Note: the PDK is modified. The flow below ran on ASAP7 with modified .lib files, in which the cells' delays, pin capacitances and power were randomly rescaled. The results are therefore not those of the original ASAP7. The other PDK files (.lef, .gds, wire RC) are unchanged.

--- src/rtl/mips_mem_pkg.sv ---
// Shared types and defaults for the unified IF/DM memory arbiter of the MIPS core.
package mips_mem_pkg;

   localparam int ADDR_W_DEF     = 10;
   localparam int DATA_W_DEF     = 32;
   localparam int STREAK_MAX_DEF = 4;

   localparam logic [1:0] ST_RUN    = 2'd0;
   localparam logic [1:0] ST_DRAIN  = 2'd1;
   localparam logic [1:0] ST_HALTED = 2'd2;

   typedef enum logic [1:0] {
      RUN    = ST_RUN,
      DRAIN  = ST_DRAIN,
      HALTED = ST_HALTED
   } arb_state_t;

   typedef enum logic [1:0] {
      NONE = 2'd0,
      IF   = 2'd1,
      DM   = 2'd2
   } owner_t;

   // Any set bit above the RAM index field puts the word outside the array.
   function automatic logic addr_oob(input logic [31:0] addr, input int aw);
      return (addr >> aw) != 32'd0;
   endfunction

endpackage

--- src/rtl/mips_arb_priority.sv ---
// Grant select between fetch and data requesters with an anti-starvation streak counter.
module mips_arb_priority #(
   parameter int STREAK_MAX = 4
) (
   input  logic clk1,
   input  logic rst_n,
   input  logic if_req,
   input  logic dm_req,
   input  logic if_allow,
   input  logic dm_allow,
   output logic if_gnt,
   output logic dm_gnt
);

   logic [3:0] streak;
   logic       streak_full;

   assign streak_full = (streak == 4'(STREAK_MAX));

   // DM normally wins; once IF has watched STREAK_MAX DM grants in a row it gets the slot.
   always_comb begin
      if_gnt = if_allow && if_req && (!dm_req || streak_full);
      dm_gnt = dm_allow && dm_req && !if_gnt;
   end

   always_ff @(posedge clk1 or negedge rst_n) begin
      if (!rst_n) begin
         streak <= 4'd0;
      end else if (!if_req || if_gnt) begin
         streak <= 4'd0;
      end else if (dm_gnt && !streak_full) begin
         streak <= streak + 4'd1;
      end
   end

endmodule

--- src/rtl/mips_mem_arbiter.sv ---
// Shares one synchronous RAM port between instruction fetch and load/store, routes
// read returns to their owner and drains cleanly to a stop after HLT.
module mips_mem_arbiter
   import mips_mem_pkg::*;
#(
   parameter int ADDR_W     = ADDR_W_DEF,
   parameter int DATA_W     = DATA_W_DEF,
   parameter int STREAK_MAX = STREAK_MAX_DEF
) (
   input  logic              clk1,
   input  logic              rst_n,
   input  logic              if_req,
   input  logic [31:0]       if_addr,
   output logic              if_gnt,
   output logic              if_rvalid,
   output logic [DATA_W-1:0] if_rdata,
   input  logic              dm_req,
   input  logic              dm_we,
   input  logic [31:0]       dm_addr,
   input  logic [DATA_W-1:0] dm_wdata,
   output logic              dm_gnt,
   output logic              dm_rvalid,
   output logic [DATA_W-1:0] dm_rdata,
   input  logic              halt,
   output logic              halted,
   output logic              err_oob,
   output logic              mem_en,
   output logic              mem_we,
   output logic [ADDR_W-1:0] mem_addr,
   output logic [DATA_W-1:0] mem_wdata,
   input  logic [DATA_W-1:0] mem_rdata,
   output arb_state_t        dbg_state
);

   // Handshake: a requester holds req and its payload stable until it sees gnt in the
   // same cycle; a granted read returns exactly one cycle later as a one-cycle rvalid.

   arb_state_t        state_q, state_d;
   owner_t            owner_q, owner_d;
   logic              ret_oob_q;
   logic              if_allow, dm_allow;
   logic              if_oob, dm_oob, grant_oob;
   logic [DATA_W-1:0] ret_data;
   logic [DATA_W-1:0] if_rdata_q, dm_rdata_q;

   // Gating by rst_n keeps grants low for the whole time reset is asserted.
   assign if_allow = rst_n && (state_q == RUN) && !halt;
   assign dm_allow = rst_n && (state_q != HALTED);

   mips_arb_priority #(.STREAK_MAX(STREAK_MAX)) u_prio (
      .clk1     (clk1),
      .rst_n    (rst_n),
      .if_req   (if_req),
      .dm_req   (dm_req),
      .if_allow (if_allow),
      .dm_allow (dm_allow),
      .if_gnt   (if_gnt),
      .dm_gnt   (dm_gnt)
   );

   assign if_oob    = addr_oob(if_addr, ADDR_W);
   assign dm_oob    = addr_oob(dm_addr, ADDR_W);
   assign grant_oob = (if_gnt && if_oob) || (dm_gnt && dm_oob);

   always_comb begin
      mem_en    = 1'b0;
      mem_we    = 1'b0;
      mem_addr  = '0;
      mem_wdata = '0;
      if (if_gnt) begin
         mem_en   = !if_oob;
         mem_addr = if_addr[ADDR_W-1:0];
      end else if (dm_gnt) begin
         mem_en    = !dm_oob;
         mem_we    = dm_we && !dm_oob;
         mem_addr  = dm_addr[ADDR_W-1:0];
         mem_wdata = dm_wdata;
      end
   end

   always_comb begin
      owner_d = NONE;
      if (if_gnt) begin
         owner_d = IF;
      end else if (dm_gnt && !dm_we) begin
         owner_d = DM;
      end
   end

   always_comb begin
      state_d = state_q;
      case (state_q)
         RUN:     if (halt) state_d = DRAIN;
         DRAIN:   if (!dm_req && (owner_q == NONE)) state_d = HALTED;
         HALTED:  state_d = HALTED;
         default: state_d = RUN;
      endcase
   end

   assign ret_data  = ret_oob_q ? '0 : mem_rdata;
   assign if_rvalid = (owner_q == IF);
   assign dm_rvalid = (owner_q == DM);
   // During the pulse the RAM word passes straight through; afterwards the captured copy holds.
   assign if_rdata  = if_rvalid ? ret_data : if_rdata_q;
   assign dm_rdata  = dm_rvalid ? ret_data : dm_rdata_q;
   assign halted    = (state_q == HALTED);
   assign dbg_state = state_q;

   always_ff @(posedge clk1 or negedge rst_n) begin
      if (!rst_n) begin
         state_q    <= RUN;
         owner_q    <= NONE;
         ret_oob_q  <= 1'b0;
         err_oob    <= 1'b0;
         if_rdata_q <= '0;
         dm_rdata_q <= '0;
      end else begin
         state_q   <= state_d;
         owner_q   <= owner_d;
         ret_oob_q <= grant_oob;
         err_oob   <= err_oob || grant_oob;
         if (if_rvalid) if_rdata_q <= ret_data;
         if (dm_rvalid) dm_rdata_q <= ret_data;
      end
   end

endmodule

--- config.mk ---
export PLATFORM = asap7
export DESIGN_NAME = mips_mem_arbiter
export DESIGN_NICKNAME = d
export VERILOG_FILES = /design/src/rtl/mips_mem_pkg.sv /design/src/rtl/mips_arb_priority.sv /design/src/rtl/mips_mem_arbiter.sv
export SDC_FILE = /design/constraint.sdc
export NUM_CORES = 1
export LEC_CHECK = 0
export BUFFER_PORTS_ARGS = -buffer_cell BUFx2_ASAP7_75t_R
export CORE_MARGIN = 2.5
export CORE_UTILIZATION = 49
export CORNER = TC
export DETAILED_ROUTE_END_ITERATION = 16
export GPL_TIMING_DRIVEN = 0
export PLACE_DENSITY = 0.89
export SLEW_MARGIN = 20
export SYNTH_ARGS = -nofsm -noshare
export SYNTH_HDL_FRONTEND = slang
export SYNTH_SLANG_ARGS = --single-unit
export TC_NLDM_LIB_FILES = /design/modified/asap7sc7p5t_AO_RVT_TT_nldm_211120.lib /design/modified/asap7sc7p5t_INVBUF_RVT_TT_nldm_220122.lib /design/modified/asap7sc7p5t_OA_RVT_TT_nldm_211120.lib /design/modified/asap7sc7p5t_SIMPLE_RVT_TT_nldm_211120.lib /design/modified/asap7sc7p5t_SEQ_RVT_TT_nldm_220123.lib
--- constraint.sdc ---
# times in ps, capacitances in fF
create_clock -name clk1 -period 1095 [get_ports clk1]
set_clock_uncertainty 5 [all_clocks]
set_input_delay 0 -clock clk1 [delete_from_list [all_inputs] [get_ports clk1]]
set_output_delay 0 -clock clk1 [all_outputs]
set_load 1 [all_outputs]
--- asap7_excerpts/config.mk ---
# Excerpt of asap7/config.mk
# A value set with ?= is a default, which the design's own settings replace.
export DONT_USE_CELLS          = *x1p*_ASAP7* *xp*_ASAP7*
export DONT_USE_CELLS          += SDF* ICG*
export MIN_ROUTING_LAYER       ?= M2
export MIN_CLK_ROUTING_LAYER   ?= M4
export MAX_ROUTING_LAYER       ?= M7
--- asap7_excerpts/tech.lef ---
# Excerpt of asap7/lef/asap7_tech_1x_201209.lef
LAYER M2
  TYPE ROUTING ;
  DIRECTION HORIZONTAL ;
  WIDTH 0.018 ;
  PITCH 0.045 0.036 ;
END M2
LAYER M3
  TYPE ROUTING ;
  DIRECTION VERTICAL ;
  PITCH 0.036 ;
  WIDTH 0.018 ;
END M3
LAYER M4
  TYPE ROUTING ;
  DIRECTION HORIZONTAL ;
  PITCH 0.048 ;
  WIDTH 0.024 ;
END M4
LAYER M5
  TYPE ROUTING ;
  DIRECTION VERTICAL ;
  PITCH 0.048 ;
  WIDTH 0.024 ;
END M5
LAYER M6
  TYPE ROUTING ;
  DIRECTION HORIZONTAL ;
  PITCH 0.064 ;
  WIDTH 0.032 ;
END M6
LAYER M7
  TYPE ROUTING ;
  DIRECTION VERTICAL ;
  PITCH 0.064 ;
  WIDTH 0.032 ;
  TYPE ROUTING ;
  DIRECTION VERTICAL ;
END M7
# Excerpt of asap7/lef/asap7sc7p5t_28_R_1x_220121a.lef
SITE asap7sc7p5t
  CLASS CORE ;
  SIZE 0.054 BY 0.270 ;
END asap7sc7p5t
--- asap7_excerpts/setRC.tcl ---
# Excerpt of asap7/setRC.tcl
# kohm/um and fF/um, for estimates until the routed wires are extracted.
set_layer_rc -layer M2 -resistance 4.62311E-02 -capacitance 1.84542E-01
set_layer_rc -layer M3 -resistance 3.63251E-02 -capacitance 1.53955E-01
set_layer_rc -layer M4 -resistance 2.03083E-02 -capacitance 1.89434E-01
set_layer_rc -layer M5 -resistance 1.93005E-02 -capacitance 1.71593E-01
set_layer_rc -layer M6 -resistance 1.18619E-02 -capacitance 1.76146E-01
set_layer_rc -layer M7 -resistance 1.25311E-02 -capacitance 1.47030E-01
set_wire_rc -signal -resistance 3.23151E-02 -capacitance 1.73323E-01
set_wire_rc -clock -resistance 5.13971E-02 -capacitance 1.44549E-01
--- asap7_excerpts/modified/cells.lib ---
/* modified .lib (not the original values) */
/* An excerpt, not the whole library; the values are the modified ones that the flow read. Cells:
   for some kinds of gate, the type with the most total area after synthesis of the first run. Some
   cells of the worst setup path after synthesis of the first run are included. Some of that path's
   arcs have their delay table, with only the index points near the path's slews and loads. Where
   several tables fit an arc's edges, the slowest sets its delay; tables that set no delay on this
   path are left out. Further tables are examples, with their first few index points only. Units and
   nominal conditions, the same in each file, are given once. Other cells, attributes and tables are
   omitted. */
/* /design/modified/asap7sc7p5t_AO_RVT_TT_nldm_211120.lib (modified) */
library (asap7sc7p5t_AO_RVT_TT_nldm_211120) {
  delay_model : table_lookup;
  capacitive_load_unit (1,ff);
  leakage_power_unit : "1pW";
  time_unit : "1ps";
  voltage_unit : "1V";
  nom_voltage : 0.7;
  lu_table_template (delay_template_7x7_x1) {
    variable_1 : input_net_transition;
    variable_2 : total_output_net_capacitance;
  }
  power_lut_template (power_template_7x7_x1) {
    variable_1 : input_transition_time;
    variable_2 : total_output_net_capacitance;
  }
  cell (AO21x1_ASAP7_75t_R) {
    area : 0.08748;
    leakage_power () {
      value : 61.8798;
    }
    pin (Y) {
      direction : output;
      function : "(A1 * A2) + (B)";
      max_capacitance : 46.08;
      internal_power () {
        related_pin : "B";
        when : "(!A1 * !A2)";
        rise_power (power_template_7x7_x1) {
          index_1 ("5, 10");
          index_2 ("0.72, 1.44");
          values ( \
            "0.108147, 0.112485", \
            "0.103696, 0.107789" \
          );
        }
      }
    }
    pin (A1) {
      direction : input;
      capacitance : 0.66167;
      rise_capacitance : 0.66167;
      fall_capacitance : 0.6515;
    }
    pin (A2) {
      direction : input;
      capacitance : 0.678324;
      rise_capacitance : 0.678324;
      fall_capacitance : 0.677836;
    }
    pin (B) {
      direction : input;
      capacitance : 0.679177;
      rise_capacitance : 0.671767;
      fall_capacitance : 0.679177;
    }
  }
  cell (AO21x2_ASAP7_75t_R) {
    area : 0.10206;
    pin (Y) {
      direction : output;
      function : "(A1 * A2) + (B)";
      max_capacitance : 92.16;
      timing () {
        related_pin : "B";
        timing_sense : positive_unate;
        timing_type : combinational;
        when : "(!A1 * A2)";
        cell_fall (delay_template_7x7_x1) {
          index_1 ("20, 40");
          index_2 ("2.88, 5.76, 11.52");
          values ( \
            "31.0615, 36.5286, 46.1087", \
            "35.7071, 41.1349, 50.7441" \
          );
        }
      }
    }
    pin (A1) {
      direction : input;
      capacitance : 0.662043;
      rise_capacitance : 0.662043;
      fall_capacitance : 0.653032;
    }
    pin (A2) {
      direction : input;
      capacitance : 0.680442;
      rise_capacitance : 0.680442;
      fall_capacitance : 0.679964;
    }
    pin (B) {
      direction : input;
      capacitance : 0.681211;
      rise_capacitance : 0.672595;
      fall_capacitance : 0.681211;
    }
  }
  cell (AO22x1_ASAP7_75t_R) {
    area : 0.13122;
    pin (Y) {
      direction : output;
      function : "(A1 * A2) + (B1 * B2)";
      max_capacitance : 46.08;
      timing () {
        related_pin : "A1";
        timing_sense : positive_unate;
        timing_type : combinational;
        when : "(A2 * !B1 * B2)";
        cell_rise (delay_template_7x7_x1) {
          index_1 ("20, 40");
          index_2 ("0.72, 1.44");
          values ( \
            "23.5592, 26.9987", \
            "27.416, 30.893" \
          );
        }
      }
    }
    pin (A1) {
      direction : input;
      capacitance : 0.44421;
      rise_capacitance : 0.44421;
      fall_capacitance : 0.443556;
    }
    pin (A2) {
      direction : input;
      capacitance : 0.486205;
      rise_capacitance : 0.481068;
      fall_capacitance : 0.486205;
    }
    pin (B1) {
      direction : input;
      capacitance : 0.472349;
      rise_capacitance : 0.472349;
      fall_capacitance : 0.465991;
    }
    pin (B2) {
      direction : input;
      capacitance : 0.503896;
      rise_capacitance : 0.503896;
      fall_capacitance : 0.503654;
    }
  }
}
/* /design/modified/asap7sc7p5t_INVBUF_RVT_TT_nldm_220122.lib (modified) */
library (asap7sc7p5t_INVBUF_RVT_TT_nldm_211120) {
  lu_table_template (delay_template_7x7_x1) {
    variable_1 : input_net_transition;
    variable_2 : total_output_net_capacitance;
  }
  cell (BUFx2_ASAP7_75t_R) {
    area : 0.0729;
    leakage_power () {
      value : 148.704;
    }
    pin (Y) {
      direction : output;
      function : "A";
      max_capacitance : 92.16;
    }
    pin (A) {
      direction : input;
      capacitance : 0.571679;
      rise_capacitance : 0.571679;
      fall_capacitance : 0.571626;
    }
  }
  cell (BUFx6f_ASAP7_75t_R) {
    area : 0.1458;
    pin (Y) {
      direction : output;
      function : "A";
      max_capacitance : 184.32;
      timing () {
        related_pin : "A";
        timing_sense : positive_unate;
        timing_type : combinational;
        cell_rise (delay_template_7x7_x1) {
          index_1 ("20, 40, 80");
          index_2 ("5.76, 11.52");
          values ( \
            "35.8542, 42.7244", \
            "44.0489, 50.9947", \
            "55.2486, 62.3152" \
          );
        }
      }
    }
    pin (A) {
      direction : input;
      capacitance : 1.28707;
      rise_capacitance : 1.28581;
      fall_capacitance : 1.28707;
    }
  }
  cell (INVx1_ASAP7_75t_R) {
    area : 0.04374;
    leakage_power () {
      value : 41.4386;
    }
    pin (Y) {
      direction : output;
      function : "!A";
      max_capacitance : 46.08;
    }
    pin (A) {
      direction : input;
      capacitance : 0.595131;
      rise_capacitance : 0.595131;
      fall_capacitance : 0.594861;
    }
  }
  cell (INVx2_ASAP7_75t_R) {
    area : 0.05832;
    pin (Y) {
      direction : output;
      function : "!A";
      max_capacitance : 92.16;
      timing () {
        related_pin : "A";
        timing_sense : negative_unate;
        timing_type : combinational;
        cell_rise (delay_template_7x7_x1) {
          index_1 ("20, 40");
          index_2 ("1.44, 2.88, 5.76");
          values ( \
            "13.5063, 18.0794, 25.3522", \
            "18.1401, 24.5019, 33.9297" \
          );
        }
      }
    }
    pin (A) {
      direction : input;
      capacitance : 1.1451;
      rise_capacitance : 1.1451;
      fall_capacitance : 1.14395;
    }
  }
  cell (INVx5_ASAP7_75t_R) {
    area : 0.10206;
    pin (Y) {
      direction : output;
      function : "!A";
      max_capacitance : 184.32;
      timing () {
        related_pin : "A";
        timing_sense : negative_unate;
        timing_type : combinational;
        cell_fall (delay_template_7x7_x1) {
          index_1 ("40, 80, 160, 320");
          index_2 ("2.88, 5.76, 11.52");
          values ( \
            "14.3072, 19.2689, 26.7993", \
            "18.4812, 25.3011, 35.7121", \
            "23.7596, 33.2333, 47.4274", \
            "29.7574, 42.7834, 62.4259" \
          );
        }
      }
    }
    pin (A) {
      direction : input;
      capacitance : 2.79119;
      rise_capacitance : 2.79067;
      fall_capacitance : 2.79119;
    }
  }
}
/* /design/modified/asap7sc7p5t_OA_RVT_TT_nldm_211120.lib (modified) */
library (asap7sc7p5t_OA_RVT_TT_nldm_211120) {
  lu_table_template (delay_template_7x7_x1) {
    variable_1 : input_net_transition;
    variable_2 : total_output_net_capacitance;
  }
  cell (OA211x2_ASAP7_75t_R) {
    area : 0.11664;
    leakage_power () {
      value : 134.679;
    }
    pin (Y) {
      direction : output;
      function : "(A1 * B * C) + (A2 * B * C)";
      max_capacitance : 92.16;
      timing () {
        related_pin : "A1";
        timing_sense : positive_unate;
        timing_type : combinational;
        cell_rise (delay_template_7x7_x1) {
          index_1 ("5, 10, 20");
          index_2 ("1.44, 2.88, 5.76");
          values ( \
            "29.1751, 33.8182, 41.5703", \
            "30.7377, 35.3866, 43.1295", \
            "34.1702, 38.8023, 46.5223" \
          );
        }
      }
    }
    pin (A1) {
      direction : input;
      capacitance : 0.541782;
      rise_capacitance : 0.536267;
      fall_capacitance : 0.541782;
    }
    pin (A2) {
      direction : input;
      capacitance : 0.573768;
      rise_capacitance : 0.573483;
      fall_capacitance : 0.573768;
    }
    pin (B) {
      direction : input;
      capacitance : 0.437131;
      rise_capacitance : 0.437131;
      fall_capacitance : 0.430179;
    }
    pin (C) {
      direction : input;
      capacitance : 0.448944;
      rise_capacitance : 0.448944;
      fall_capacitance : 0.4394;
    }
  }
}
/* /design/modified/asap7sc7p5t_SIMPLE_RVT_TT_nldm_211120.lib (modified) */
library (asap7sc7p5t_SIMPLE_RVT_TT_nldm_211120) {
  lu_table_template (delay_template_7x7_x1) {
    variable_1 : input_net_transition;
    variable_2 : total_output_net_capacitance;
  }
  power_lut_template (power_template_7x7_x1) {
    variable_1 : input_transition_time;
    variable_2 : total_output_net_capacitance;
  }
  cell (AND3x1_ASAP7_75t_R) {
    area : 0.08748;
    leakage_power () {
      value : 85.646;
    }
    pin (Y) {
      direction : output;
      function : "(A * B * C)";
      max_capacitance : 46.08;
      timing () {
        related_pin : "A";
        timing_sense : positive_unate;
        timing_type : combinational;
        cell_rise (delay_template_7x7_x1) {
          index_1 ("5, 10, 20");
          index_2 ("0.72, 1.44");
          values ( \
            "21.4651, 25.1719", \
            "22.735, 26.4881", \
            "25.5438, 29.189" \
          );
        }
      }
      internal_power () {
        related_pin : "C";
        rise_power (power_template_7x7_x1) {
          index_1 ("5, 10, 20");
          index_2 ("0.72, 1.44");
          values ( \
            "0.113457, 0.118406", \
            "0.109726, 0.114448", \
            "0.104226, 0.10851" \
          );
        }
      }
    }
    pin (A) {
      direction : input;
      capacitance : 0.560267;
      rise_capacitance : 0.559647;
      fall_capacitance : 0.560267;
    }
    pin (B) {
      direction : input;
      capacitance : 0.525364;
      rise_capacitance : 0.525364;
      fall_capacitance : 0.514046;
    }
    pin (C) {
      direction : input;
      capacitance : 0.524675;
      rise_capacitance : 0.524675;
      fall_capacitance : 0.512313;
    }
  }
  cell (NAND2x1_ASAP7_75t_R) {
    area : 0.08748;
    leakage_power () {
      value : 55.6537;
    }
    pin (Y) {
      direction : output;
      function : "(!A) + (!B)";
      max_capacitance : 46.08;
      timing () {
        related_pin : "A";
        timing_sense : negative_unate;
        timing_type : combinational;
        cell_rise (delay_template_7x7_x1) {
          index_1 ("5, 10, 20");
          index_2 ("0.72, 1.44");
          values ( \
            "11.7261, 15.0757", \
            "13.6645, 17.124", \
            "17.7983, 21.1926" \
          );
        }
      }
    }
    pin (A) {
      direction : input;
      capacitance : 0.940674;
      rise_capacitance : 0.940674;
      fall_capacitance : 0.906272;
    }
    pin (B) {
      direction : input;
      capacitance : 0.940814;
      rise_capacitance : 0.939401;
      fall_capacitance : 0.940814;
    }
  }
  cell (NOR3x1_ASAP7_75t_R) {
    area : 0.16038;
    leakage_power () {
      value : 50.5904;
    }
    pin (Y) {
      direction : output;
      function : "(!A * !B * !C)";
      max_capacitance : 46.08;
      timing () {
        related_pin : "A";
        timing_sense : negative_unate;
        timing_type : combinational;
        cell_rise (delay_template_7x7_x1) {
          index_1 ("5, 10, 20");
          index_2 ("0.72, 1.44");
          values ( \
            "10.6295, 14.0953", \
            "12.1917, 15.7536", \
            "14.972, 19.0682" \
          );
        }
      }
    }
    pin (A) {
      direction : input;
      capacitance : 1.27636;
      rise_capacitance : 1.27636;
      fall_capacitance : 1.27338;
    }
    pin (B) {
      direction : input;
      capacitance : 1.23986;
      rise_capacitance : 1.19016;
      fall_capacitance : 1.23986;
    }
    pin (C) {
      direction : input;
      capacitance : 1.19814;
      rise_capacitance : 1.14319;
      fall_capacitance : 1.19814;
    }
  }
  cell (OR4x1_ASAP7_75t_R) {
    area : 0.10206;
    leakage_power () {
      value : 63.9554;
    }
    pin (Y) {
      direction : output;
      function : "(A) + (B) + (C) + (D)";
      max_capacitance : 46.08;
      timing () {
        related_pin : "B";
        timing_sense : positive_unate;
        timing_type : combinational;
        cell_fall (delay_template_7x7_x1) {
          index_1 ("20, 40");
          index_2 ("0.72, 1.44, 2.88");
          values ( \
            "47.6711, 52.8373, 61.2122", \
            "53.5647, 58.7135, 67.1398" \
          );
        }
      }
    }
    pin (A) {
      direction : input;
      capacitance : 0.572328;
      rise_capacitance : 0.572328;
      fall_capacitance : 0.568798;
    }
    pin (B) {
      direction : input;
      capacitance : 0.529781;
      rise_capacitance : 0.519431;
      fall_capacitance : 0.529781;
    }
    pin (C) {
      direction : input;
      capacitance : 0.525866;
      rise_capacitance : 0.515548;
      fall_capacitance : 0.525866;
    }
    pin (D) {
      direction : input;
      capacitance : 0.544543;
      rise_capacitance : 0.5326;
      fall_capacitance : 0.544543;
    }
  }
  cell (TIEHIx1_ASAP7_75t_R) {
    area : 0.04374;
    leakage_power () {
      value : 0.63132;
    }
    pin (H) {
      direction : output;
      function : "1";
    }
  }
  cell (XNOR2x2_ASAP7_75t_R) {
    area : 0.16038;
    leakage_power () {
      value : 170.307;
    }
    pin (Y) {
      direction : output;
      function : "(A * B) + (!A * !B)";
      max_capacitance : 92.16;
      timing () {
        related_pin : "A";
        timing_sense : positive_unate;
        timing_type : combinational;
        when : "B";
        cell_rise (delay_template_7x7_x1) {
          index_1 ("5, 10, 20");
          index_2 ("1.44, 2.88");
          values ( \
            "21.8972, 25.5927", \
            "23.0518, 26.7467", \
            "25.2998, 28.9825" \
          );
        }
      }
    }
    pin (A) {
      direction : input;
      capacitance : 0.992108;
      rise_capacitance : 0.987761;
      fall_capacitance : 0.992108;
    }
    pin (B) {
      direction : input;
      capacitance : 0.959155;
      rise_capacitance : 0.959155;
      fall_capacitance : 0.852485;
    }
  }
}
/* /design/modified/asap7sc7p5t_SEQ_RVT_TT_nldm_220123.lib (modified) */
library (asap7sc7p5t_SEQ_RVT_TT_nldm_220123) {
  lu_table_template (delay_template_7x7) {
    variable_1 : input_net_transition;
    variable_2 : total_output_net_capacitance;
  }
  power_lut_template (passive_power_template_7x1) {
    variable_1 : input_transition_time;
  }
  cell (DFFASRHQNx1_ASAP7_75t_R) {
    area : 0.37908;
    leakage_power () {
      value : 242.386;
    }
    pin (QN) {
      direction : output;
      function : "IQN";
      max_capacitance : 46.08;
      timing () {
        related_pin : "CLK";
        timing_sense : non_unate;
        timing_type : rising_edge;
        cell_rise (delay_template_7x7) {
          index_1 ("5, 10");
          index_2 ("5.76, 11.52");
          values ( \
            "139.231, 181.961", \
            "142.276, 185.006" \
          );
        }
      }
    }
    pin (CLK) {
      direction : input;
      capacitance : 0.50456;
      rise_capacitance : 0.50456;
      fall_capacitance : 0.502595;
      internal_power () {
        when : "(!D * !RESETN * !SETN * !QN)";
        rise_power (passive_power_template_7x1) {
          index_1 ("5, 10, 20");
          values ( \
            "0.210941, 0.208645, 0.20479" \
          );
        }
      }
    }
    pin (D) {
      direction : input;
      capacitance : 0.61223;
      rise_capacitance : 0.61223;
      fall_capacitance : 0.609043;
    }
    pin (RESETN) {
      direction : input;
      capacitance : 0.806371;
      rise_capacitance : 0.806371;
      fall_capacitance : 0.803683;
    }
    pin (SETN) {
      direction : input;
      capacitance : 1.1766;
      rise_capacitance : 1.17419;
      fall_capacitance : 1.1766;
    }
    ff (IQN,IQNN) {
      clear : "!SETN";
      clocked_on : "CLK";
      next_state : "!D";
      preset : "!RESETN";
    }
  }
}
The following results are with the modified .lib, not the original.
# Yosys cells after proc, flatten, opt, wreduce, memory -nomap -nowiden
# Index checks and enable logic that the tools add are counted.
word_totals:
  regBits: 74
  in_bits: 134
  output_inout_bits: 116
op_classes:
  addsub: 1
  eq_ne: 8
  mux: 18
  n_reduce_logical: 31
op_table:
  columns: ["operator", "count"]
  rows:
  - ["32-bit 2-to-1 mux", 5]
  - ["32-bit nonzero test", 2]
  - ["10-bit 2-to-1 mux", 2]
  - ["1-bit logical AND", 13]
  - ["1-bit logical NOT", 8]
  - ["2-bit 2-to-1 mux", 4]
  - ["4-bit 2-to-1 mux", 2]
  - ["2-bit inequality test (second input constant)", 3]
  - ["2-bit case mux with 3 select lines", 1]
  - ["4-bit by 1-bit adder with 4-bit output (second input constant)", 1]
  - ["2-bit by 1-bit == test with 1-bit output (second input constant)", 2]
  - ["2-bit == test (second input constant)", 2]
  - ["4-bit by 3-bit == test with 1-bit output (second input constant)", 1]
  - ["2-bit logical NOT", 2]
  - ["1-bit logical OR", 4]
  - ["1-bit 2-to-1 mux", 4]
  - ["2-bit AND reduction", 1]
  - ["2-bit nonzero test", 1]

# Depth between registers and ports, before layout
# Gate-level depths: netlist of the first run.
logic_depth:
  depth_word: 10
  ltp_mapped: 6

# Modules after synthesis
# From an unflattened synthesis of the first run, not the netlist that was laid out.
unflattened:
  hier_cells: 410
  hier_area_um2: 55.433
modules_own_cells:
  columns: ["module", "n_inst", "cells_each", "area_each_um2", "seq_area_each_um2"]
  rows:
  - ["mips_mem_arbiter", 1, 374, 50.520, 26.536]
  - ["mips_arb_priority", 1, 36, 4.913, 1.516]

# Worst setup path before layout of the first run
# OpenSTA, ideal clock, no wires.
synth_path:
  path_type: "reg-to-reg"
  from: "register state_q[0], in the netlist dbg_state[0]"
  to: "register ret_oob_q"
  arrival_time_ps: 333.4
  path_slack_ps: 720.4
  stages_incl_launch_ff: 7
  path_buffers: 1
  period_less_slack_ps: 374.6
  cell_sequence: "DFFASRHQNx1 > INVx5 > OR4x1 > AO21x2 > INVx2 > BUFx6f > AO22x1"
synth_between:
  elab_chain_len: 9
  word_cells_on_any_way: 13
  classes_between: "eq/ne: 1; reduce/logical: 12"
synth_rtl:
  columns: ["element", "line_no", "rtl"]
  rows:
  - ["start: declaration", "mips_mem_arbiter.sv:38", "arb_state_t state_q, state_d;"]
  - ["start signal: assignment", "mips_mem_arbiter.sv:118", "state_q <= state_d;"]
  - ["2-bit logical NOT *", "mips_mem_arbiter.sv:47", "assign if_allow = rst_n && (state_q == RUN) && !halt;"]
  - ["1-bit logical AND * (2 in a row)", "mips_mem_arbiter.sv:47", null]
  - ["1-bit logical AND * (2 in a row)", "mips_arb_priority.sv:22", "if_gnt = if_allow && if_req && (!dm_req || streak_full);"]
  - ["via if_gnt", "mips_mem_arbiter.sv:14", "output logic if_gnt,"]
  - ["1-bit logical NOT", "mips_arb_priority.sv:23", "dm_gnt = dm_allow && dm_req && !if_gnt;"]
  - ["1-bit logical AND", "mips_arb_priority.sv:23", null]
  - ["1-bit logical AND", "mips_mem_arbiter.sv:63", "assign grant_oob = (if_gnt && if_oob) || (dm_gnt && dm_oob);"]
  - ["1-bit logical OR *", "mips_mem_arbiter.sv:63", null]
  - ["via grant_oob", "mips_mem_arbiter.sv:42", "logic if_oob, dm_oob, grant_oob;"]
  - ["end signal: assignment", "mips_mem_arbiter.sv:120", "ret_oob_q <= grant_oob;"]
  - ["end: declaration", "mips_mem_arbiter.sv:40", "logic ret_oob_q;"]
# The timed path passes the listed nets; every way through them passes the cells marked *.
# A chain may end at the register's enable or synchronous reset.

# Final worst setup path of the first run
layout_path:
  from: "input port rst_n"
  to: "output port mem_addr[2]"
layout_between:
  elab_chain_len: 8
  word_cells_on_any_way: 10
  classes_between: "mux: 2; reduce/logical: 8"
layout_rtl:
  columns: ["element", "line_no", "rtl"]
  rows:
  - ["start: declaration", "mips_mem_arbiter.sv:11", "input logic rst_n,"]
  - ["1-bit logical AND (2 in a row)", "mips_mem_arbiter.sv:47", null]
  - ["1-bit logical AND (2 in a row)", "mips_arb_priority.sv:22", null]
  - ["1-bit logical NOT", "mips_arb_priority.sv:23", null]
  - ["1-bit logical AND", "mips_arb_priority.sv:23", null]
  - ["10-bit 2-to-1 mux", "mips_mem_arbiter.sv:73", "end else if (dm_gnt) begin"]
  - ["10-bit 2-to-1 mux *", "mips_mem_arbiter.sv:70", "if (if_gnt) begin"]
  - ["end: declaration", "mips_mem_arbiter.sv:29", "output logic [ADDR_W-1:0] mem_addr,"]
# Every way passes the cells marked *; elsewhere a longest branch is shown, timed or not.

# Use of the excerpt's cells after synthesis of the first run
synth_cell_usage:
  columns: ["cell_type", "count", "total_area_um2"]
  rows:
  - ["DFFASRHQNx1", 74, 28.052]
  - ["AO21x1", 67, 5.861]
  - ["AND3x1", 65, 5.686]
  - ["INVx1", 74, 3.237]
  - ["BUFx2", 19, 1.385]
  - ["OR4x1", 8, 0.816]
  - ["AO22x1", 5, 0.656]
  - ["BUFx6f", 3, 0.437]
  - ["NAND2x1", 5, 0.437]
  - ["OA211x2", 2, 0.233]
  - ["INVx5", 2, 0.204]
  - ["NOR3x1", 1, 0.160]
  - ["XNOR2x2", 1, 0.160]
  - ["AO21x2", 1, 0.102]
  - ["INVx2", 1, 0.058]
  - ["TIEHIx1", 1, 0.044]
  - ["types not in the excerpt (15)", 64, 7.130]
  - ["all cells", 393, 54.660]

# Slew, load and delay along the worst setup path after synthesis of the first run
# OpenSTA, ideal clock, no wires.
synth_launch:
  path_type: "reg-to-reg"
  launch_clock_arrival_ps: 0.0
synth_path_arcs:
  columns: ["cell_type", "pins", "edges", "input_slew_ps", "fanout", "load_cap_fF", "cell_delay_ps", "out_arrival_ps"]
  rows:
  - ["DFFASRHQNx1", "CLK->QN", "rise->rise", 0.0, 6, 5.84, 136.8, 136.8]
  - ["INVx5", "A->Y", "rise->fall", 112.4, 5, 3.86, 23.3, 160.1]
  - ["OR4x1", "B->Y", "fall->fall", 29.5, 2, 1.90, 58.3, 218.4]
  - ["AO21x2", "B->Y", "fall->fall", 28.3, 6, 4.39, 35.9, 254.2]
  - ["INVx2", "A->Y", "fall->rise", 20.1, 4, 2.80, 17.9, 272.1]
  - ["BUFx6f", "A->Y", "rise->rise", 20.6, 11, 6.96, 37.5, 309.6]
  - ["AO22x1", "A1->Y", "rise->rise", 23.8, 1, 0.61, 23.8, 333.4]
synth_path_end:
  arrival_time_ps: 333.4
  required_time_ps: 1053.8
  path_slack_ps: 720.4

The following results are with the modified .lib, not the original.
==> impl_results.md, run 1 <==
- Outcome: finished clean
- Setup Viol. Count Final: 0
- Die height: 15.6 um
- Hold Path Stages: 7
- Top-area cell type share of the netlist area: 0.513
- Syn. warnings: 1
- Fmax: 1590 MHz
- Critical Path RT: 1090 ps
- Clock transition at path regs: 63 ps
- Routed len/inst: 2.69 um
- Gr usage total: 0.118
- Synth area leader: DFFASRHQNx1
- Rel. slew slack: 0.404
- Flops & latches, synth: 74
- N_diodes: 0
- Post-CTS Setup Inserts: 0
- DRC errors left: 0
- Placed Area: 79.0 um2
- Gpl congestion: 0.680
- Worst skew pair latency: 123 ps
- Core Region: 107 um2
- RSZ-0062 raised after global routing: false
- CTS H-tree lvls: 3
- Post-Place Cells: 793
- Crit. End Element: primary output
- Vias in the first global route: 6146
- Largest net degree at the start of global routing: 36
- Pins Over Slew Limit: 0
- Pwr per Cell Area: 1130 nW/um2
- Asr flop ratio synth: 1.00
- LEAKAGE: 86.5 nW
- WL M3: 1300 um
- Clock root buffer: BUFx2
- Measured slew at the worst slew-check pin: 191 ps
- Top cells by count, synth: DFFASRHQNx1 (74), INVx1 (74), AO21x1 (67), AND3x1 (65), AND2x2 (32)
- Number of distinct library cells after synthesis: 31
- Clock buffer depth: 2
- Worst setup margin: 464 ps
- Worst vdd ir: 728 uV
- CTS tree: done
- Net count, final: 1088
- Worst EP arrival: 626 ps
- Synth area leaders: DFFASRHQNx1 (51%), AO21x1 (11%), AND3x1 (10%)
- Die W: 15.6 um
- Iter 0 DRT Violations: 171
- Sequential element share of the synthesized area: 0.513
- Setup crit start kind: input pin
- Most used cell, CP: BUFx2
- M4 wire length: 594 um
- CTS sink count: 74
- WL M2: 685 um
- Port bufs: 249
- Setup Crit Path Kind: input pin to primary output
- Routed Antenna Nets: 0
- Initial Utilization: 0.509
- Cell Chain, Critical Path: BUFx2 -> BUFx2 -> BUFx2 -> BUFx5 -> BUFx2 -> BUFx2 -> BUFx12f -> NAND2x1 -> OR4x1 -> AO21x2 -> BUFx2 -> INVx2 -> BUFx6f -> AO22x1 -> BUFx2
- Final hold violations: 0
- CTS Buf Count: 9
- Period utilization: 0.576
- Slowest library cell on the worst path: BUFx2
- Fin crit period: 631 ps
- Synthesized area per cell: 0.139 um2
- Pre-antenna DRT Iters: 4
- Worst min path class: input pin to flip-flop
- Setup TNS: 0 ps
- Dpl hpwl: 1760 um
- Via count: 6843
- Worst r2r path cells: 8
- Max FO, Critical Path: 24
- Pre-CTS WS: 678 ps
- Grt ovf: 0
- Final WL: 2780 um
- Mapped Cells: 393
- Die area: 242 um2
- Final Instance Count excl. Fillers: 1034
- Share of layout cells above drive strength 1: 0.594
- Main synth FF type: DFFASRHQNx1
- Mapped Area: 54.7 um2
- # Max-Cap Violations: 0
- First-pass GRT wire length: 3570 um
- # IOs: 250
- Finished Cell Area: 96.9 um2
- Post_cts resized: 0
- Worst stage delay on the critical path: 104 ps
- Row cnt: 38
- Via-to-Cell Ratio: 6.62
- Area delta synth->final: 77.3%
==> cells by family (layout without fill, tap and decap cells) <==
group,Yosys count,count (layout),share of synthesized area
compound gates,87,87,0.159
xor+xnor,1,1,0.00293
buf+inv,102,594,0.109
flops,74,74,0.513
other cells,1,74,0.000800
simple gates,128,128,0.216
==> area by class of cell <==
| class | instances | area (um2) |
|---|---|---|
| timing repair buffer | 477 | 35.4 |
| buffer | 24 | 2.35 |
| inverter | 78 | 3.59 |
| clock buffer | 11 | 0.889 |
| clock inverter | 4 | 0.569 |
| sequential | 74 | 28.1 |
| multi-input combinational | 216 | 20.6 |
| tie | 74 | 3.24 |
| tap | 76 | 2.22 |
| fill | 347 | 10.6 |
==> power by group <==
part	internal [mW]	leakage (nW)	switching (mW)
sequential	0.0358	8.89	0.000334
clock	0.0137	1.31	0.0324
combinational	0.0153	76.3	0.0119
total	0.0649	86.5	0.0447
==> per-layer routing <==
metal	up-vias	GRT usage	share of wire
M3	986	0.238	0.47
M7	-	0	0
M5	4	0.0485	0.070
M4	156	0.100	0.21
M2	3352	0.194	0.25
M1	2345	-	-
M6	0	0	0
==> worst max-delay path, delay by kind of cell <==
| kind | cells | cell delay (ps) |
|---|---|---|
| and+or+nand+nor | 2 | 76 |
| buffers and inverters | 11 | 474 |
| AOI/OAI and AO/OA | 2 | 60 |
==> path summary, 6_finish.rpt <==
check / end / startpoint / slack (ps)
worst min-delay path: owner_q[1] / dm_we / 3
worst max-delay path: mem_addr[2] / rst_n / 464
worst max register to register: ret_oob_q / dbg_state[0] / 594
max in group asynchronous: if_rdata_q[8] / rst_n / 880
worst min register to register: if_rdata_q[25] / if_rdata_q[25] / 97
min in group asynchronous: if_rdata_q[17] / rst_n / 15
==> layout by cell type (no fill, tap or decap), types with 6 or more instances in the layout <==
cell         synthesis  layout
AND2x2              32      32
AND3x1              65      65
AO21x1              67      67
AO22x2               6       6
BUFx2               19     502
DFFASRHQNx1         74      74
INVx1               74      74
OR4x1                8       8
TIEHIx1              1      74
==> registers in the layout (all words and copies together), names as in the netlist <==
signal and cells:
dbg_state 2, ret_oob_q 1, err_oob 1, u_prio.streak 4, owner_q 2, dm_rdata_q 32, if_rdata_q 32
==> what timing repair did <==
item                                    4_1_cts  5_1_grt
hold buffers                                165       61
endpoints found under the hold margin       148       24
endpoints found under the setup margin        0        0
==> per-stage QoR <==
stage,hold slack (ps),util,total power [mW]
after floorplan,-42.2,-,0.0414
after global placement,28.1,0.728,0.0528
after detailed placement,-1.44,0.735,0.0539
after CTS,-105,0.860,0.103
after global routing,-0.574,0.902,0.113
final,3.15,0.902,0.110
(Power assumes the default switching activity.)
==> run 2: changes to the inputs <==
--- a/config.mk
+++ b/config.mk
@@ -7,11 +7,11 @@
 export LEC_CHECK = 0
 export BUFFER_PORTS_ARGS = -buffer_cell BUFx2_ASAP7_75t_R
 export CORE_MARGIN = 2.5
-export CORE_UTILIZATION = 49
+export CORE_UTILIZATION = 41
 export CORNER = TC
 export DETAILED_ROUTE_END_ITERATION = 16
 export GPL_TIMING_DRIVEN = 0
-export PLACE_DENSITY = 0.89
+export PLACE_DENSITY = 0.8
 export SLEW_MARGIN = 20
 export SYNTH_ARGS = -nofsm -noshare
 export SYNTH_HDL_FRONTEND = slang
==> constraint.sdc (replaced) <==
# times in ps, capacitances in fF
create_clock -name clk1 -period 520 [get_ports clk1]
set_clock_uncertainty 5 [all_clocks]
set_input_delay 0 -clock clk1 [delete_from_list [all_inputs] [get_ports clk1]]
set_output_delay 0 -clock clk1 [all_outputs]
set_load 1 [all_outputs]
The following results are with the modified .lib, not the original.
==> run 2 against run 1 <==
Net effect: sequential share of layout area is 0.18 points higher; hold slack better by 5.0 ps; critical path depth is 8 lower; first-iteration DRC count is 9.9% lower; total power is 120% higher; setup slack worse by 450 ps; routed wire length is 12% lower; final area is 0.62% lower; combinational power is 100% higher; non-clock buffer count is 20 lower; count of clock-buffer cells in the layout is 1 lower.
==> impl_results.md, run 2 (synthesis results as in run 1) <==
- Via count: 6231
- Slowest library cell on the worst path: DFFASRHQNx1
- DRC errors left: 0
- R2R setup slack: 112 ps
- LEAKAGE: 85.8 nW
- Pre-antenna DRT Iters: 4
- Die W: 16.5 um
- # Max-Cap Violations: 0
- Iter 0 DRT Violations: 154
- Routed Antenna Nets: 0
- Share of layout cells above drive strength 1: 0.588
- Crit. End Element: primary output
- Core Util, Final: 0.738
- Most used cell, CP: INVx5
- Critical Path RT: 515 ps
- Area delta synth->final: 76.2%
- Top flop regs: dm_rdata_q x32, if_rdata_q x32, u_prio.streak x4
- Worst min path class: input pin to flip-flop
- Pwr per Cell Area: 2480 nW/um2
- Period utilization: 0.976
- Worst EP arrival: 503 ps
- Clock transition at path regs: 39 ps
- Via-to-Cell Ratio: 6.09
- Grt ovf: 0
- RSZ-0062 raised after global routing: true
- Largest net degree at the start of global routing: 35
- CTS H-tree lvls: 3
- Most frequent cells in the layout: BUFx2 (453), DFFASRHQNx1 (74), TIEHIx1 (74)
- Final WL: 2440 um
- # IOs: 250
- Die height: 16.5 um
- Gr usage total: 0.101
- Fillers: 581
- Overall power: 238 uW
- Rel. slew slack: 0.600
- Port bufs: 249
- CTS Buf Count: 9
- Die area: 274 um2
- N_diodes: 0
- Pins Over Slew Limit: 0
- Clock buffer depth: 2
- Net count, final: 1068
- WL M2: 662 um
- Fmax: 1970 MHz
- Setup Viol. Count Final: 0
- RR Startpoint: dbg_state[0]
- Routed len/inst: 2.38 um
- Setup crit start: dbg_state[0]
- Setup crit start kind: flip-flop
- Worst stage delay on the critical path: 141 ps
- WL M3: 1090 um
- Hold Path Origin: dm_req
- Dpl hpwl: 1770 um
- CTS tree: done
- Row cnt: 42
- Worst skew pair latency: 111 ps
- Fin crit period: 508 ps
- Final hold violations: 0
- Clock root buffer: BUFx4
- Gpl congestion: 0.662
- Hold_ws: 8.19 ps
- Max FO, Critical Path: 10
- Core Region: 130 um2
- Initial Utilization: 0.419
- Most common cell after layout, fill and taps aside: BUFx2
- Setup Crit Path Kind: flip-flop to primary output
- CTS sink count: 74
- Vias in the first global route: 5912
- M4 wire length: 603 um
- Cell Chain, Critical Path: INVx5 -> OR4x1 -> OAI21x1 -> INVx5 -> BUFx6f -> AND2x2 -> BUFx2
- Measured slew at the worst slew-check pin: 128 ps
- First-pass GRT wire length: 3480 um
- Outcome: finished clean
- Worst vdd ir: 1800 uV
[run 2: changes by cell type in the layout (fill, tap and decap cells not counted), sizes merged]
cell / previous run / this run
BUF: 512 / 491
INV: 81 / 83
[run 2: report_power, final]
group | switching [mW] | total (mW) | leakage [nW] | internal, mW
clock | 0.0681 | 0.107 | 1.77 | 0.0389
combinational | 0.0237 | 0.0556 | 75.1 | 0.0317
sequential | 0.000581 | 0.0759 | 8.89 | 0.0753
[run 2: final cells by class]
cell class / count / area, um2 / area share
inverter: 78 / 3.62 / 0.0375
buffer: 24 / 2.46 / 0.0256
clock buffer: 10 / 0.991 / 0.0103
timing repair buffer: 457 / 34.1 / 0.354
tap: 84 / 2.45 / 0.0254
clock inverter: 6 / 0.758 / 0.00787
tie: 74 / 3.24 / 0.0336
sequential: 74 / 28.1 / 0.291
multi-input combinational: 216 / 20.6 / 0.214
[run 2: what timing repair did]
item / CTS / global route
hold buffers: 166 / 32
setup buffers: 5 / 3
setup endpoints to repair: 44 / 96
gates cloned: 0 / 1
endpoints found under the hold margin: 148 / 16
pin swaps: 1 / 2
gates resized for setup: 0 / 15
[run 2: stage by stage]
stage / instance area, um2 / TNS [ps] / cells / setup WS, ps
floorplan: 57.9 / 0 / 466 / 145
global placement: 78.5 / -1833 / 799 / -53.4
detailed placement: 79.1 / 0 / 801 / 100
CTS: 93.4 / -1.64 / 988 / -0.770
global route: 96.3 / -10.5 / 1023 / -2.28
finish: 96.3 / 0 / 1023 / 12.3
[run 2: final timing paths]
path,endpoint,depth (start not counted)
min in group asynchronous,dm_rdata_q[30],6
hold / removal,dbg_state[1],6
setup reg to reg,ret_oob_q,7
max in group asynchronous,if_rdata_q[19],7
setup / recovery,mem_wdata[5],7
hold reg to reg,dm_rdata_q[19],2
[run 2: metal layers]
layer | track usage | vias up | share of wire
M4 | 0.115 | 97 | 0.25
M1 | - | 2306 | -
M2 | 0.167 | 3137 | 0.27
M7 | 0 | - | 0
M5 | 0.0279 | 2 | 0.036
M3 | 0.191 | 689 | 0.44
M6 | 0 | 0 | 0
[run 2: critical path: cells and delay by family (launching register included)]
kind	cells	cell delay, ps
AO/OA/AOI/OAI	1	35
buffers and inverters	4	129
flip-flops	1	141
AND/OR/NAND/NOR	2	85
==> run 3: changes to the inputs <==
--- a/config.mk
+++ b/config.mk
@@ -7,11 +7,12 @@
 export LEC_CHECK = 0
 export BUFFER_PORTS_ARGS = -buffer_cell BUFx2_ASAP7_75t_R
 export CORE_MARGIN = 2.5
-export CORE_UTILIZATION = 41
+export CORE_UTILIZATION = 46
 export CORNER = TC
 export DETAILED_ROUTE_END_ITERATION = 16
 export GPL_TIMING_DRIVEN = 0
-export PLACE_DENSITY = 0.8
+export HOLD_SLACK_MARGIN = 12.0
+export PLACE_DENSITY = 0.84
 export SLEW_MARGIN = 20
 export SYNTH_ARGS = -nofsm -noshare
 export SYNTH_HDL_FRONTEND = slang
==> constraint.sdc (replaced) <==
# times in ps, capacitances in fF
create_clock -name clk1 -period 560 [get_ports clk1]
set_clock_uncertainty 5 [all_clocks]
set_input_delay 0 -clock clk1 [delete_from_list [all_inputs] [get_ports clk1]]
set_output_delay 0 -clock clk1 [all_outputs]
set_load 1 [all_outputs]
The following results are with the modified .lib, not the original.
==> run 3 against run 2 <==
Net effect: final area increased by 0.36%; hold slack improved by 12 ps; sequential power decreased by 7.0%; critical endpoint is now mem_addr[3]; count of clock-buffer cells in the layout increased by 1; cell count increased by 0.49%; critical path depth unchanged.
==> impl_results.md, run 3 (synthesis results as in run 1) <==
- Slowest library cell on the worst path: DFFASRHQNx1
- Measured slew at the worst slew-check pin: 102 ps
- Worst EP arrival: 537 ps
- Clock root buffer: BUFx4
- Final WL: 2470 um
- Die height: 15.9 um
- Period utilization: 0.967
- Pre-antenna DRT Iters: 4
- Net count, final: 1081
- Row cnt: 39
- Worst min path class: input pin to flip-flop
- Clock transition at path regs: 39 ps
- Worst vdd ir: 1650 uV
- Pins Over Slew Limit: 0
- Worst stage delay on the critical path: 149 ps
- Setup Crit Path Kind: flip-flop to primary output
- Max FO, Critical Path: 10
- Setup TNS: 0 ps
- Area delta synth->final: 76.8%
- Post-Place Cells: 795
- Cell Chain, Critical Path: INVx4 -> OR4x1 -> OAI21x1 -> INVx5 -> BUFx12f -> AO22x2 -> BUFx2
- Routed Antenna Nets: 0
- Pwr per Cell Area: 2230 nW/um2
- Outcome: finished clean
- CTS Buf Count: 9
- Port bufs: 249
- Dpl hpwl: 1690 um
- Via count: 6510
- Most common cell after layout, fill and taps aside: BUFx2
- Worst skew pair latency: 111 ps
- Die W: 15.9 um
- CTS tree: done
- Critical Path RT: 555 ps
- Initial Utilization: 0.478
- Most frequent cells in the layout: BUFx2 (479), DFFASRHQNx1 (74), TIEHIx1 (74)
- Final hold violations: 0
- Vias in the first global route: 6041
- Top flop regs: dm_rdata_q x32, if_rdata_q x32, u_prio.streak x4
- Largest net degree at the start of global routing: 37
- Gr usage total: 0.105
- Fmax: 1850 MHz
- Crit. End Element: primary output
- Via-to-Cell Ratio: 6.33
- Overall power: 216 uW
- # Max-Cap Violations: 0
- First-pass GRT wire length: 3310 um
- # IOs: 250
- N_diodes: 0
- Share of layout cells above drive strength 1: 0.592
- Rel. slew slack: 0.681
- DRC errors left: 0
- Final Instance Count excl. Fillers: 1028
- Setup crit start kind: flip-flop
- RSZ-0062 raised after global routing: false
- CTS H-tree lvls: 3
- LEAKAGE: 86.8 nW
- Setup Viol. Count Final: 0
- Fin crit period: 542 ps
- Clock buffer depth: 2
- Die area: 253 um2
- Routed len/inst: 2.40 um
- Gpl congestion: 0.620
- CTS sink count: 74
- Iter 0 DRT Violations: 181
- Core Region: 114 um2
- Grt ovf: 0
## run 3: metal layers
layer	vias to the layer above	GRT usage	wire, um
M1	2330	-	-
M2	3271	0.173	634
M3	781	0.199	1140
M4	124	0.110	561
M5	4	0.0408	133
M6	0	0	0
M7	-	0	0
## run 3: worst max-delay path: cells and delay by family (launching register included)
family / cells / cell delay [ps]
and+or+nand+nor: 1 / 63
DFF: 1 / 149
buffers and inverters: 4 / 140
AOI/OAI and AO/OA: 2 / 71
## run 3: report_power, final
part | switching (mW) | leakage (nW) | internal [mW]
sequential | 0.000581 | 8.89 | 0.0700
clock | 0.0580 | 1.62 | 0.0351
combinational | 0.0220 | 76.3 | 0.0301
## run 3: cell type report
cell class / count / area (um2)
Tie cell: 74 / 3.24
Timing Repair Buffer: 470 / 35.1
Tap cell: 78 / 2.27
Clock buffer: 11 / 1.11
Clock inverter: 3 / 0.248
Sequential cell: 74 / 28.1
Fill cell: 436 / 17.6
Buffer: 24 / 2.43
Inverter: 78 / 3.60
Multi-Input combinational cell: 216 / 20.6
## run 3: final timing paths
check | from | end | slack (ps) | cells after the start
max reg2reg | owner_q[0] | if_rdata_q[8] | 112 | 8
min reg2reg | if_rdata_q[1] | if_rdata_q[1] | 97 | 2
max | dbg_state[1] | mem_addr[3] | 18 | 7
min in group asynchronous | rst_n | dm_rdata_q[28] | 40 | 6
max in group asynchronous | rst_n | if_rdata_q[1] | 451 | 6
min | dm_we | owner_q[1] | 20 | 7
## run 3: per-stage QoR
step                setup WS, ps  hold WS (ps)  area, um2  utilization
floorplan                    185         -42.2       57.9            -
global placement           -6.30          28.1       78.3        0.685
detailed placement           145         -11.1       79.2        0.693
CTS                         12.2         -90.2       92.4        0.809
global route               0.341          18.7       96.7        0.846
finish                      18.2          19.9       96.7        0.846
## run 3: what timing repair did
item,4_1_cts,5_1_grt
setup buffers,0,2
resized for setup,0,7
hold buffers,163,54
endpoints found under the setup margin,0,41
endpoints found under the hold margin,148,25
